### config.mk
export PLATFORM = asap7
export DESIGN_NAME = mac_accumulator
export DESIGN_NICKNAME = d
export VERILOG_FILES = /design/src/rtl/mac_accumulator.sv
export SDC_FILE = /design/constraint.sdc
export NUM_CORES = 1
export LEC_CHECK = 0
export ABC_AREA = 1
export BUFFER_PORTS_ARGS = -buffer_cell BUFx2_ASAP7_75t_R
export CORE_MARGIN = 1
export CORE_UTILIZATION = 55
export CORNER = BC
export CTS_CLUSTER_SIZE = 28
export DETAILED_ROUTE_END_ITERATION = 16
export PLACE_DENSITY = 0.75
export SLEW_MARGIN = 20
export SYNTH_ARGS = -nofsm -noshare
export SYNTH_HDL_FRONTEND = slang
export SYNTH_SLANG_ARGS = --single-unit
### constraint.sdc
# times in ps, capacitances in fF
create_clock -name clock -period 720 [get_ports clock]
set_clock_uncertainty 5 [all_clocks]
set_input_delay 72 -clock clock [delete_from_list [all_inputs] [get_ports clock]]
set_output_delay 72 -clock clock [all_outputs]
set_load 0.5 [all_outputs]
### src/rtl/mac_accumulator.sv
// Two-stage signed multiply-accumulate: registers one product per active_MAC pulse,
// sums TERMS of them and emits one saturated result with a single-cycle valid pulse.
module mac_accumulator #(
    parameter int DATA_W = 8,
    parameter int COEF_W = 8,
    parameter int TERMS  = 8,
    parameter int ACC_W  = 20,
    parameter int OUT_W  = 16
) (
    input  logic                     clock,
    input  logic                     reset,
    input  logic                     reset_MAC,
    input  logic                     active_MAC,
    input  logic [DATA_W-1:0]        data_in,
    input  logic [COEF_W-1:0]        coef_in,
    output logic [OUT_W-1:0]         result,
    output logic                     result_valid,
    output logic                     overflow,
    output logic                     busy,
    output logic [$clog2(TERMS)-1:0] term_count
);

    localparam int PROD_W = DATA_W + COEF_W;
    localparam int CNT_W  = $clog2(TERMS);

    localparam logic signed [ACC_W-1:0] SAT_MAX = {{(ACC_W-OUT_W+1){1'b0}}, {(OUT_W-1){1'b1}}};
    localparam logic signed [ACC_W-1:0] SAT_MIN = {{(ACC_W-OUT_W+1){1'b1}}, {(OUT_W-1){1'b0}}};
    localparam logic [OUT_W-1:0]        OUT_MAX = {1'b0, {(OUT_W-1){1'b1}}};
    localparam logic [OUT_W-1:0]        OUT_MIN = {1'b1, {(OUT_W-1){1'b0}}};
    localparam logic [CNT_W-1:0]        LAST_CNT = CNT_W'(TERMS - 1);

    typedef enum logic [1:0] {
        IDLE  = 2'd0,
        ACCUM = 2'd1,
        DONE  = 2'd2
    } state_t;

    function automatic logic is_clipped(input logic signed [ACC_W-1:0] v);
        is_clipped = (v > SAT_MAX) || (v < SAT_MIN);
    endfunction

    function automatic logic [OUT_W-1:0] sat_value(input logic signed [ACC_W-1:0] v);
        if (v > SAT_MAX) begin
            sat_value = OUT_MAX;
        end else if (v < SAT_MIN) begin
            sat_value = OUT_MIN;
        end else begin
            sat_value = v[OUT_W-1:0];
        end
    endfunction

    logic signed [PROD_W-1:0] data_ext_s;
    logic signed [PROD_W-1:0] coef_ext_s;
    logic signed [PROD_W-1:0] mult_s;
    logic signed [PROD_W-1:0] product_r;
    logic                     p_valid_r;
    logic signed [ACC_W-1:0]  prod_ext_s;
    logic signed [ACC_W-1:0]  sum_s;
    logic signed [ACC_W-1:0]  acc_r;
    state_t                   state_r;

    // Operands are sign-extended to the full product width before multiplying.
    assign data_ext_s = {{COEF_W{data_in[DATA_W-1]}}, data_in};
    assign coef_ext_s = {{DATA_W{coef_in[COEF_W-1]}}, coef_in};
    assign mult_s     = data_ext_s * coef_ext_s;
    assign prod_ext_s = {{(ACC_W-PROD_W){product_r[PROD_W-1]}}, product_r};
    assign sum_s      = acc_r + prod_ext_s;

    assign busy = (state_r == ACCUM) || p_valid_r;

    // Stage 1: product register and its valid flag.
    always_ff @(posedge clock or negedge reset) begin
        if (!reset) begin
            product_r <= {PROD_W{1'b0}};
            p_valid_r <= 1'b0;
        end else if (reset_MAC) begin
            p_valid_r <= 1'b0;
        end else if (active_MAC) begin
            product_r <= mult_s;
            p_valid_r <= 1'b1;
        end else begin
            p_valid_r <= 1'b0;
        end
    end

    // Stage 2: accumulate TERMS products, then finalise a saturated result.
    always_ff @(posedge clock or negedge reset) begin
        if (!reset) begin
            acc_r        <= {ACC_W{1'b0}};
            term_count   <= {CNT_W{1'b0}};
            result       <= {OUT_W{1'b0}};
            result_valid <= 1'b0;
            overflow     <= 1'b0;
            state_r      <= IDLE;
        end else if (reset_MAC) begin
            acc_r        <= {ACC_W{1'b0}};
            term_count   <= {CNT_W{1'b0}};
            result_valid <= 1'b0;
            overflow     <= 1'b0;
            state_r      <= IDLE;
        end else begin
            case (state_r)
                IDLE, DONE: begin
                    result_valid <= 1'b0;
                    if (p_valid_r) begin
                        acc_r      <= prod_ext_s;
                        term_count <= CNT_W'(1);
                        state_r    <= ACCUM;
                    end else begin
                        state_r    <= IDLE;
                    end
                end
                ACCUM: begin
                    result_valid <= 1'b0;
                    if (p_valid_r) begin
                        if (term_count == LAST_CNT) begin
                            // Final term: the sum is clamped straight into result.
                            result       <= sat_value(sum_s);
                            result_valid <= 1'b1;
                            overflow     <= overflow | is_clipped(sum_s);
                            acc_r        <= {ACC_W{1'b0}};
                            term_count   <= {CNT_W{1'b0}};
                            state_r      <= DONE;
                        end else begin
                            acc_r      <= sum_s;
                            term_count <= term_count + CNT_W'(1);
                            state_r    <= ACCUM;
                        end
                    end else begin
                        state_r <= ACCUM;
                    end
                end
                default: begin
                    acc_r        <= {ACC_W{1'b0}};
                    term_count   <= {CNT_W{1'b0}};
                    result_valid <= 1'b0;
                    state_r      <= IDLE;
                end
            endcase
        end
    end

endmodule

==> out/qor.csv, run 1 <==
metric,value,unit
io_pins,42,
syn_inst,822,
critPathRequiredTime,747,ps
synth.top_cell.area_share,0.226,
p_comb_frac,0.724,
cts_resized,0,
dieArea,238,um2
htreeDepth,3,
ys_seq_elements,59,
path_class,input port to register,
wl_m3,843,um
fin_crit_sh,0.618,
grt_pass1_vias,6052,
status,finished clean,
layout_common_cells,"175 x INVx1, 88 x NOR2x1, 59 x DFFASRHQNx1, 59 x TIEHIx1",
avgSynthCellArea,0.120,um2
dp_cells,987,
drt_iter0_markers,99,
initial_core_util,0.561,
gp_congestion,0.579,
swShare,0.468,
firstDrtPassIters,3,
grt_max_degree,60,
worst_ep_arrival_time,472,ps
clock_path_buffers,2,
synth_cell_types,36,
wl_m4,105,um
vias,6400,
grt_pass1_wl,2740,um
tightestPinTransition,211,ps
die_w,15.4,um
avgRoutedWirePerCell,1.56,um
port_buffers,41,
path_max_fanout,9,
p_leak,0.0635,uW
peakVddDrop,2.69,mV
fmax,2.25,GHz
fp.dieH,15.4,um
postCtsSetupBuffers,0,
slew_viol_final,0,
fin_setup_tns,0,ps
numCtsBuffers,9,
dp_hpwl,1310,um
drive_above_1_share,0.255,
seq_power_share,0.156,
p_int,507,uW
finalWirelength,1570,um
yosysTopAreaCell,DFFASRHQNx1,
root_buffer,BUFx4,
fin_cells,1003,
placementRows,49,
critical_path.startpoint_type,input port,
ant_nets,0,
rsz0062_at_grt,no,
overflow,0,
p_sw,446,uW
max-cap-violations,0,
cts_hold_buf,0,
clock_power_share,0.119,
antennaDiodeCount,0,
finalHoldViolCount,0,
fin_crit,445,ps
coreArea,176,um2
clock_sinks,59,
synth-warning-count,1,
hold_class,input port to register,
ys_seq_area_frac,0.226,
grt_usage,0.0846,
mostFrequentLayoutCell,INVx1,
worstSkewPairLatency,46,ps
synthTopCellsByArea,"DFFASRHQNx1 23%, FAx1 9.5%, XOR2x2 9.1%, NOR2x1 7.8%, INVx1 7.7%",
setup_viol,0,
crit_path_end_kind,register,
cts_tree,built,
via_per_inst,6.38,
area_growth,7.54,%
m2_length,595,um
max-slew-margin-rel,0.342,
power.density,8950,mW/mm2
syn_area,99.0,um2
clk_pin_slew,17,ps
final_nets,966,
drc,0,
nFillCells,980,
per-stage QoR:
stage,instance area [um2],power (uW),hold WS (ps),setup WS (ps),utilization
CTS,106,957,28.8,273,0.603
detailed placement,104,844,38.3,226,0.592
global placement,104,839,38.3,231,0.592
finish,106,953,29.9,275,0.603
floorplan,102,807,36.4,246,-
global route,106,993,27.5,258,0.603
critical path: stages:
cell     delay, ps
BUFx2           19
AND2x2          27
NAND2x1         12
AND3x1          29
INVx1           25
FAx1            54
FAx1            39
INVx1           13
FAx1            63
XNOR2x2         33
NOR2x1          11
AO221x1         21
AO21x1          16
XNOR2x2         20
AO21x1          12
synthesized netlist by cell type (all sizes together):
library cell and count:
NOR2 90, INV 177, MAJ 7, AO22 20, OR4 1, XOR2 56, OA21 14, FA 46
XNOR2 24, AO221 1, OAI21 42, NAND2 59, AOI21 44, NAND3 6, AO32 16, AOI22 4
TIEHI 1, OAI22 8, AND2 56, OR2 6, AND3 10, AOI221 1, DFFASRHQN 59, BUF 32
OA211 1, NOR3 2, AO21 39
power by group through the flow:
stage	Sequential [uW]	Clock, uW	Combinational, uW
global placement	151	0	688
detailed placement	152	0	692
floorplan	139	0	668
global route	151	119	724
CTS	149	115	693
finish	149	114	690
cell families after synthesis:
kind of cell	share of synthesized area
other cells	0.000442
buf+inv	0.109
flops	0.226
simple gates	0.213
compound gates	0.218
fa+ha+maj	0.104
xor+xnor	0.130
sequential cells by signal (all words and copies together) (netlist names):
signal,count
result_valid,1
state_r,1
term_count,3
product_r,16
result,16
overflow,1
p_valid_r,1
acc_r,20
worst paths after layout:
check | from | endpoint | slack (ps) | cells past startpoint
setup / recovery | coef_in[2] | product_r[14] | 275 | 15
hold / removal | reset_MAC | term_count[2] | 30 | 2
setup reg to reg | product_r[0] | result[9] | 321 | 16
hold reg to reg | term_count[0] | term_count[0] | 39 | 1
max in group asynchronous | reset | acc_r[9] | 606 | 1
min in group asynchronous | reset | term_count[2] | 52 | 1
layer usage:
metal  GRT usage  up-vias  share of wire
M1             -     2550              -
M3         0.184      254           0.54
M7             0        -              0
M2         0.191     3572           0.38
M5        0.0163        0          0.015
M4        0.0165       24          0.067
M6             0        0              0
area by class of cell:
class / instances / area (um2) / share of cell area
Sequential cell: 59 / 22.4 / 0.210
Inverter: 177 / 7.80 / 0.0733
Clock inverter: 2 / 0.160 / 0.00151
Tap cell: 98 / 2.86 / 0.0268
Multi-Input combinational cell: 553 / 65.9 / 0.619
Timing Repair Buffer: 41 / 2.99 / 0.0281
Tie cell: 59 / 2.58 / 0.0242
Clock buffer: 14 / 1.87 / 0.0175
Note: power is estimated with default switching activity, not from simulation.
==> inputs of run 2 (changes only) <==
--- a/config.mk
+++ b/config.mk
@@ -5,7 +5,7 @@
 export SDC_FILE = /design/constraint.sdc
 export NUM_CORES = 1
 export LEC_CHECK = 0
-export ABC_AREA = 1
+export ABC_AREA = 0
 export BUFFER_PORTS_ARGS = -buffer_cell BUFx2_ASAP7_75t_R
 export CORE_MARGIN = 1
 export CORE_UTILIZATION = 55
==> constraint.sdc (replaced) <==
# times in ps, capacitances in fF
create_clock -name clock -period 450 [get_ports clock]
set_clock_uncertainty 5 [all_clocks]
set_input_delay 45 -clock clock [delete_from_list [all_inputs] [get_ports clock]]
set_output_delay 45 -clock clock [all_outputs]
set_load 0.5 [all_outputs]
==> run 2 against run 1 <==
Against the previous run:
- combinational power grew 61%
- critical path depth grew 3
- cell area grew 1.3%
- critical path type unchanged
- largest power group unchanged
- sequential share of layout area shrank 0.26 points
- utilization grew 5.2 points
- flip-flop and latch count is the same
==> out/qor.csv, run 2 <==
metric,value,unit,change
status,finished clean,,
crit_path_end_kind,register,,
final_nets,932,,-3.5%
clk_pin_slew,15,ps,-2 ps
synth_commonest_cells,"117 x INVx1, 66 x AND2x2, 59 x DFFASRHQNx1",,
postPlaceCellArea,106,um2,+1.6%
synthTopCellsByArea,"DFFASRHQNx1 24%, FAx1 10%, XNOR2x2 8.3%, AND2x2 6.2%, INVx1 5.5%",,
top_register,acc_r,,
die_w,15.0,um,-2.6%
ys_seq_area_frac,0.240,,+0.0141
antennaDiodeCount,0,,unchanged
finalHoldViolCount,0,,unchanged
fmax,2.30,GHz,
clock_sinks,59,,unchanged
drt_iter0_markers,165,,+67%
syn_area,93.2,um2,-5.9%
grt_max_degree,60,,unchanged
grt_pass1_wl,2940,um,+7.0%
reg2reg_from,acc_r[0],,
postCtsSetupBuffers,0,,unchanged
avgSynthCellArea,0.130,um2,+7.9%
cp-startpoint,coef_in[1],,
ant_nets,0,,unchanged
fp.dieH,15.0,um,-2.6%
drive_above_1_share,0.473,,+0.218
coreArea,164,um2,-6.8%
io_pins,42,,unchanged
path_class,input port to register,,
peakVddDrop,3.85,mV,+43%
overflow,0,,unchanged
whs,5.99,ps,-23.9 ps
clock_path_buffers,2,,unchanged
nFillCells,853,,-13%
vias,6601,,+3.1%
mostFrequentLayoutCell,INVx1,,
fin_crit,434,ps,
cts_hold_buf,0,,unchanged
path_max_fanout,7,,-2
hp-start,reset_MAC,,
regArea,22.4,um2,unchanged
root_buffer,BUFx4,,
firstDrtPassIters,4,,+1
tightestPinTransition,212,ps,+1.14 ps
drc,0,,unchanged
final_core_util,0.656,,+0.0522
port_buffers,41,,unchanged
wl_m4,135,um,+29%
via_per_inst,6.84,,+7.2%
m2_length,579,um,-2.7%
cts_resized,0,,unchanged
synth.top_cell.area_share,0.240,,+0.0141
setup_viol,0,,unchanged
initial_core_util,0.567,,+0.00566
dieArea,226,um2,-5.1%
highest_layer,M5,,
rsz0062_at_grt,no,,
yosysMostFrequentCell,INVx1,,
synth-warning-count,1,,unchanged
ys_seq_elements,59,,unchanged
critPathRequiredTime,476,ps,-270 ps
wl_m3,991,um,+18%
max-slew-margin-rel,0.338,,-0.00356
area_growth,15.7,%,
power.density,14100,mW/mm2,+57%
slew_viol_final,0,,unchanged
largest_register_ffs,20,,unchanged
finalWirelength,1740,um,+11%
hold_depth,2,,unchanged
synth_cell_types,39,,+8.3%
grt_usage,0.0973,,+0.0127
gp_congestion,0.570,,-1.6%
multi_input_area,62.9,um2,-4.6%
p_leak,0.0673,uW,+6.1%
syn_inst,717,,-13%
placementRows,47,,-4.1%
yosys_most_used_dff,DFFASRHQNx1,,
max-cap-violations,0,,unchanged
numCtsBuffers,9,,unchanged
r2r_cells,15,,-1
cts_tree,built,,
critical_path.startpoint_type,input port,,
fin_setup_tns,0,ps,unchanged
design_area,108,um2,+1.3%
async_flop_share,1.00,,unchanged
avgRoutedWirePerCell,1.81,um,+15%
worst_ep_arrival_time,461,ps,-11 ps
top_regs,"acc_r (20), product_r (16), result (16)",,
dp_hpwl,1450,um,+11%
htreeDepth,3,,unchanged
fin_crit_sh,0.965,,
yosysTopAreaCell,DFFASRHQNx1,,
hold_class,input port to register,,
worstSkewPairLatency,46,ps,about the same
grt_pass1_vias,6292,,+4.0%
layout_common_cells,"112 x INVx1, 71 x BUFx3, 59 x DFFASRHQNx1, 59 x TIEHIx1, 56 x AND2x2",,
==> run 2: logic make-up (layout without fill, tap and decap cells) <==
logic type      after synthesis  in the layout  synth area share
compound gates              172            172             0.227
flops                        59             59             0.240
other cells                   1             59          0.000469
buf+inv                     157            253            0.0915
simple gates                184            184             0.178
fa+ha+maj                    67             67             0.130
xor+xnor                     77             77             0.133
==> run 2: metal layers <==
layer	vias up	GRT usage
M7	-	0
M3	337	0.227
M4	33	0.0179
M2	3710	0.201
M5	0	0.0215
M6	0	0
M1	2521	-
==> run 2: through the flow <==
stage               instances  total power [uW]  worst slack (ps)
finish                    965              1510              15.6
global route              965              1570             0.386
CTS                       965              1520              16.2
detailed placement        949              1360             -31.1
global placement          949              1350             -26.5
floorplan                 775              1210             -20.8
==> run 2: power breakdown <==
| group | internal, uW | switching [uW] |
|---|---|---|
| Clock | 84.6 | 70.4 |
| Combinational | 623 | 491 |
| Sequential | 189 | 58.1 |
==> run 2: area by class of cell <==
cell class,instances,area share
Clock buffer,15,0.0150
Clock inverter,1,0.000676
Inverter,117,0.0484
Multi-Input combinational cell,500,0.583
Sequential cell,59,0.207
Tap cell,94,0.0254
Tie cell,59,0.0239
Timing Repair Buffer,120,0.0961
==> run 2: worst max-delay path, cell delays in order <==
cell and delay, ps:
BUFx2 17, AND2x4 17, XNOR2x2 21, XNOR2x2 27
FAx1 31, INVx1 15, FAx1 30, INVx1 14
FAx1 54, AND2x2 29, OA221x2 22, OA22x2 21
MAJx2 20, MAJx2 20, AND2x2 14, OA222x2 23
XNOR2x2 21, OA21x2 15
==> run 2: worst paths after layout <==
check / slack, ps / to
worst max-delay path: 16 / product_r[14]
worst min-delay path: 6 / acc_r[19]
worst max register to register: 39 / result[14]
worst min register to register: 42 / result[1]
max in group asynchronous: 365 / product_r[10]
min in group asynchronous: 24 / result[8]
==> inputs of run 3 (changes only) <==
--- a/config.mk
+++ b/config.mk
@@ -13,6 +13,7 @@
 export CTS_CLUSTER_SIZE = 28
 export DETAILED_ROUTE_END_ITERATION = 16
 export PLACE_DENSITY = 0.75
+export SETUP_SLACK_MARGIN = 50.0
 export SLEW_MARGIN = 20
 export SYNTH_ARGS = -nofsm -noshare
 export SYNTH_HDL_FRONTEND = slang
==> run 3 against run 2 <==
Against the previous run:
- routed wire length is 3.5% higher
- utilization is 4.1 points higher
- maximum frequency is 4.3% higher
- sequential share of layout area is 1.2 points lower
- critical path depth stayed put
- highest routed layer unchanged
- non-clock buffer count is 32 higher
- register-to-register slack better by 27 ps
- clock power is 30% higher
- worst hold slack worse by 1.6 ps
- via count is 3.2% higher
==> out/qor.csv, run 3 (synthesized netlist as in run 2, its figures left out) <==
metric,value,unit,change
status,finished clean,,
overflow,0,,unchanged
avgRoutedWirePerCell,1.81,um,about the same
clock_path_buffers,2,,unchanged
grt_max_degree,60,,unchanged
post-place-ws,-35.5,ps,-4.44 ps
max-cap-violations,0,,unchanged
reg2reg_slack,66,ps,+27 ps
wl_m4,143,um,+5.9%
cp_slowest_stage_delay,53,ps,about the same
fin_setup_tns,0,ps,unchanged
coreArea,164,um2,unchanged
cts_hold_buf,0,,unchanged
clock_sinks,59,,unchanged
cts_tree,built,,
cp-startpoint,data_in[6],,
setup_ws,33.6,ps,+18.0 ps
worstSkewPairLatency,46,ps,about the same
top_regs,"acc_r (20), product_r (16), result (16)",,
via_per_inst,6.83,,-0.22%
crit_path_end,product_r[14],,
grt_busiest_layer,M3,,
slew_viol_final,0,,unchanged
postPlaceCellArea,106,um2,about the same
final_nets,965,,+3.5%
critPathRequiredTime,476,ps,about the same
gr-usage-m3,0.235,,+0.00779
fp.dieH,15.0,um,unchanged
drt_iter0_markers,130,,-21%
wl_m3,1030,um,+3.9%
tightestPinTransition,206,ps,-5.86 ps
firstDrtPassIters,4,,unchanged
vias,6812,,+3.2%
path_class,input port to register,,
r2r-end,result[12],,
ant_nets,0,,unchanged
dp_hpwl,1430,um,-1.5%
placementRows,47,,unchanged
htreeDepth,3,,unchanged
fin_crit_sh,0.925,,-0.0400
worst_ep_arrival_time,442,ps,-18 ps
finalPower,1640,uW,+8.3%
top_register,acc_r,,
initial_core_util,0.567,,unchanged
grt_pass1_wl,3010,um,+2.7%
max-slew-margin-rel,0.356,,+0.0183
reg2reg_from,product_r[0],,
antennaDiodeCount,0,,unchanged
gr-usage-m4,0.0186,,+0.000696
m2_length,587,um,+1.4%
gp_congestion,0.556,,-2.3%
p_leak,0.0748,uW,+11%
crit_chain,BUFx12f -> AND2x4 -> XNOR2x2 -> XNOR2x2 -> FAx1 -> INVx1 -> FAx1 -> INVx1 -> FAx1 -> AND2x2 -> OA221x2 -> OA22x2 -> MAJx2 -> MAJx2 -> AND2x2 -> OA222x2 -> XNOR2x2 -> OA21x2,,
finalWirelength,1800,um,+3.5%
setup_viol,0,,unchanged
layout_common_cells,"109 x INVx1, 104 x BUFx3, 59 x DFFASRHQNx1, 59 x TIEHIx1, 48 x XNOR2x2",,
peakVddDrop,4.31,mV,+12%
power.density,14300,mW/mm2,+2.0%
mostFrequentLayoutCell,INVx1,,
hold_class,input port to register,,
finalHoldViolCount,0,,unchanged
crit_path_end_kind,register,,
grt_usage,0.0994,,+0.00212
area_growth,22.8,%,
whs,4.40,ps,-1.58 ps
dieArea,226,um2,unchanged
root_buffer,BUFx4,,
port_buffers,41,,unchanged
fmax,2.40,GHz,+4.3%
design_area,114,um2,+6.2%
die_w,15.0,um,unchanged
path_max_fanout,7,,unchanged
r2r_cells,16,,+1
drive_above_1_share,0.500,,+0.0270
drc,0,,unchanged
critical_path.startpoint_type,input port,,
clk_pin_slew,17,ps,+2 ps
fin_crit,416,ps,-18.0 ps
rsz0062_at_grt,yes,,
grt_pass1_vias,6540,,+3.9%
largest_register_ffs,20,,unchanged
numCtsBuffers,9,,unchanged
cp_slowest_cell,FAx1,,
io_pins,42,,unchanged
grt_util_m2,0.202,,+0.000873
==> run 3: changes by cell type in the layout (fill, tap and decap cells not counted), moves of 3 or more <==
cell | before | now
NAND2x2 | 0 | 3
NAND2x1 | 41 | 38
INVx1 | 112 | 109
AND2x4 | 10 | 20
BUFx12 | 1 | 4
BUFx2 | 45 | 26
BUFx12f | 0 | 10
INVx4 | 0 | 4
AND2x2 | 56 | 46
BUFx3 | 71 | 104
==> run 3: worst min-delay path by stage <==
stage | from | to | slack, ps | depth (start not counted)
2_1_floorplan | reset | acc_r[0] | 23 | 0
3_3_place_gp | result[2] | result[2] | 42 | 2
3_5_place_dp | overflow | overflow | 42 | 2
4_1_cts | reset_MAC | acc_r[19] | 4 | 2
5_1_grt | reset_MAC | acc_r[19] | 2 | 2
6_report | reset_MAC | acc_r[19] | 4 | 2
==> run 3: report_power, final <==
part | total (uW) | internal [uW] | leakage [uW] | switching [uW]
Combinational | 1190 | 680 | 0.0664 | 512
Clock | 202 | 128 | 0.00197 | 74.2
Sequential | 246 | 188 | 0.00641 | 57.9
==> run 3: what timing repair did <==
item,in CTS,in global routing
resized for setup,67,2
setup buffers,24,9
endpoints found under the setup margin,19,20
pin swaps,63,22
cloned,0,1
hold endpoints to repair,0,0
==> run 3: per-stage QoR <==
stage,utilization,cells
after floorplan,-,775
after global placement,0.645,948
after detailed placement,0.645,948
after CTS,0.689,988
after global routing,0.696,998
final,0.696,998
==> run 3: per-layer routing <==
| metal | vias up | share of wire |
|---|---|---|
| M1 | 2588 | - |
| M2 | 3838 | 0.33 |
| M3 | 351 | 0.57 |
| M4 | 35 | 0.079 |
| M5 | 0 | 0.023 |
| M6 | 0 | 0 |
| M7 | - | 0 |
==> run 3: final cells by class <==
class	count	area (um2)
clock buffers	15	2.20
clock inverters	1	0.0875
fillers	790	50.0
inverters	117	5.35
multi-input cells	501	63.8
flip-flops and latches	59	22.4
well taps	94	2.74
tie cells	59	2.58
repair buffers	152	15.3
==> run 3: worst max-delay path: cells and delay by family <==
kind	cells	cell delay (ps)
AO/OA/AOI/OAI	4	80
XOR/XNOR	3	67
adder cells (fa/ha/maj)	5	154
buffers and inverters	3	38
AND/OR/NAND/NOR	3	55
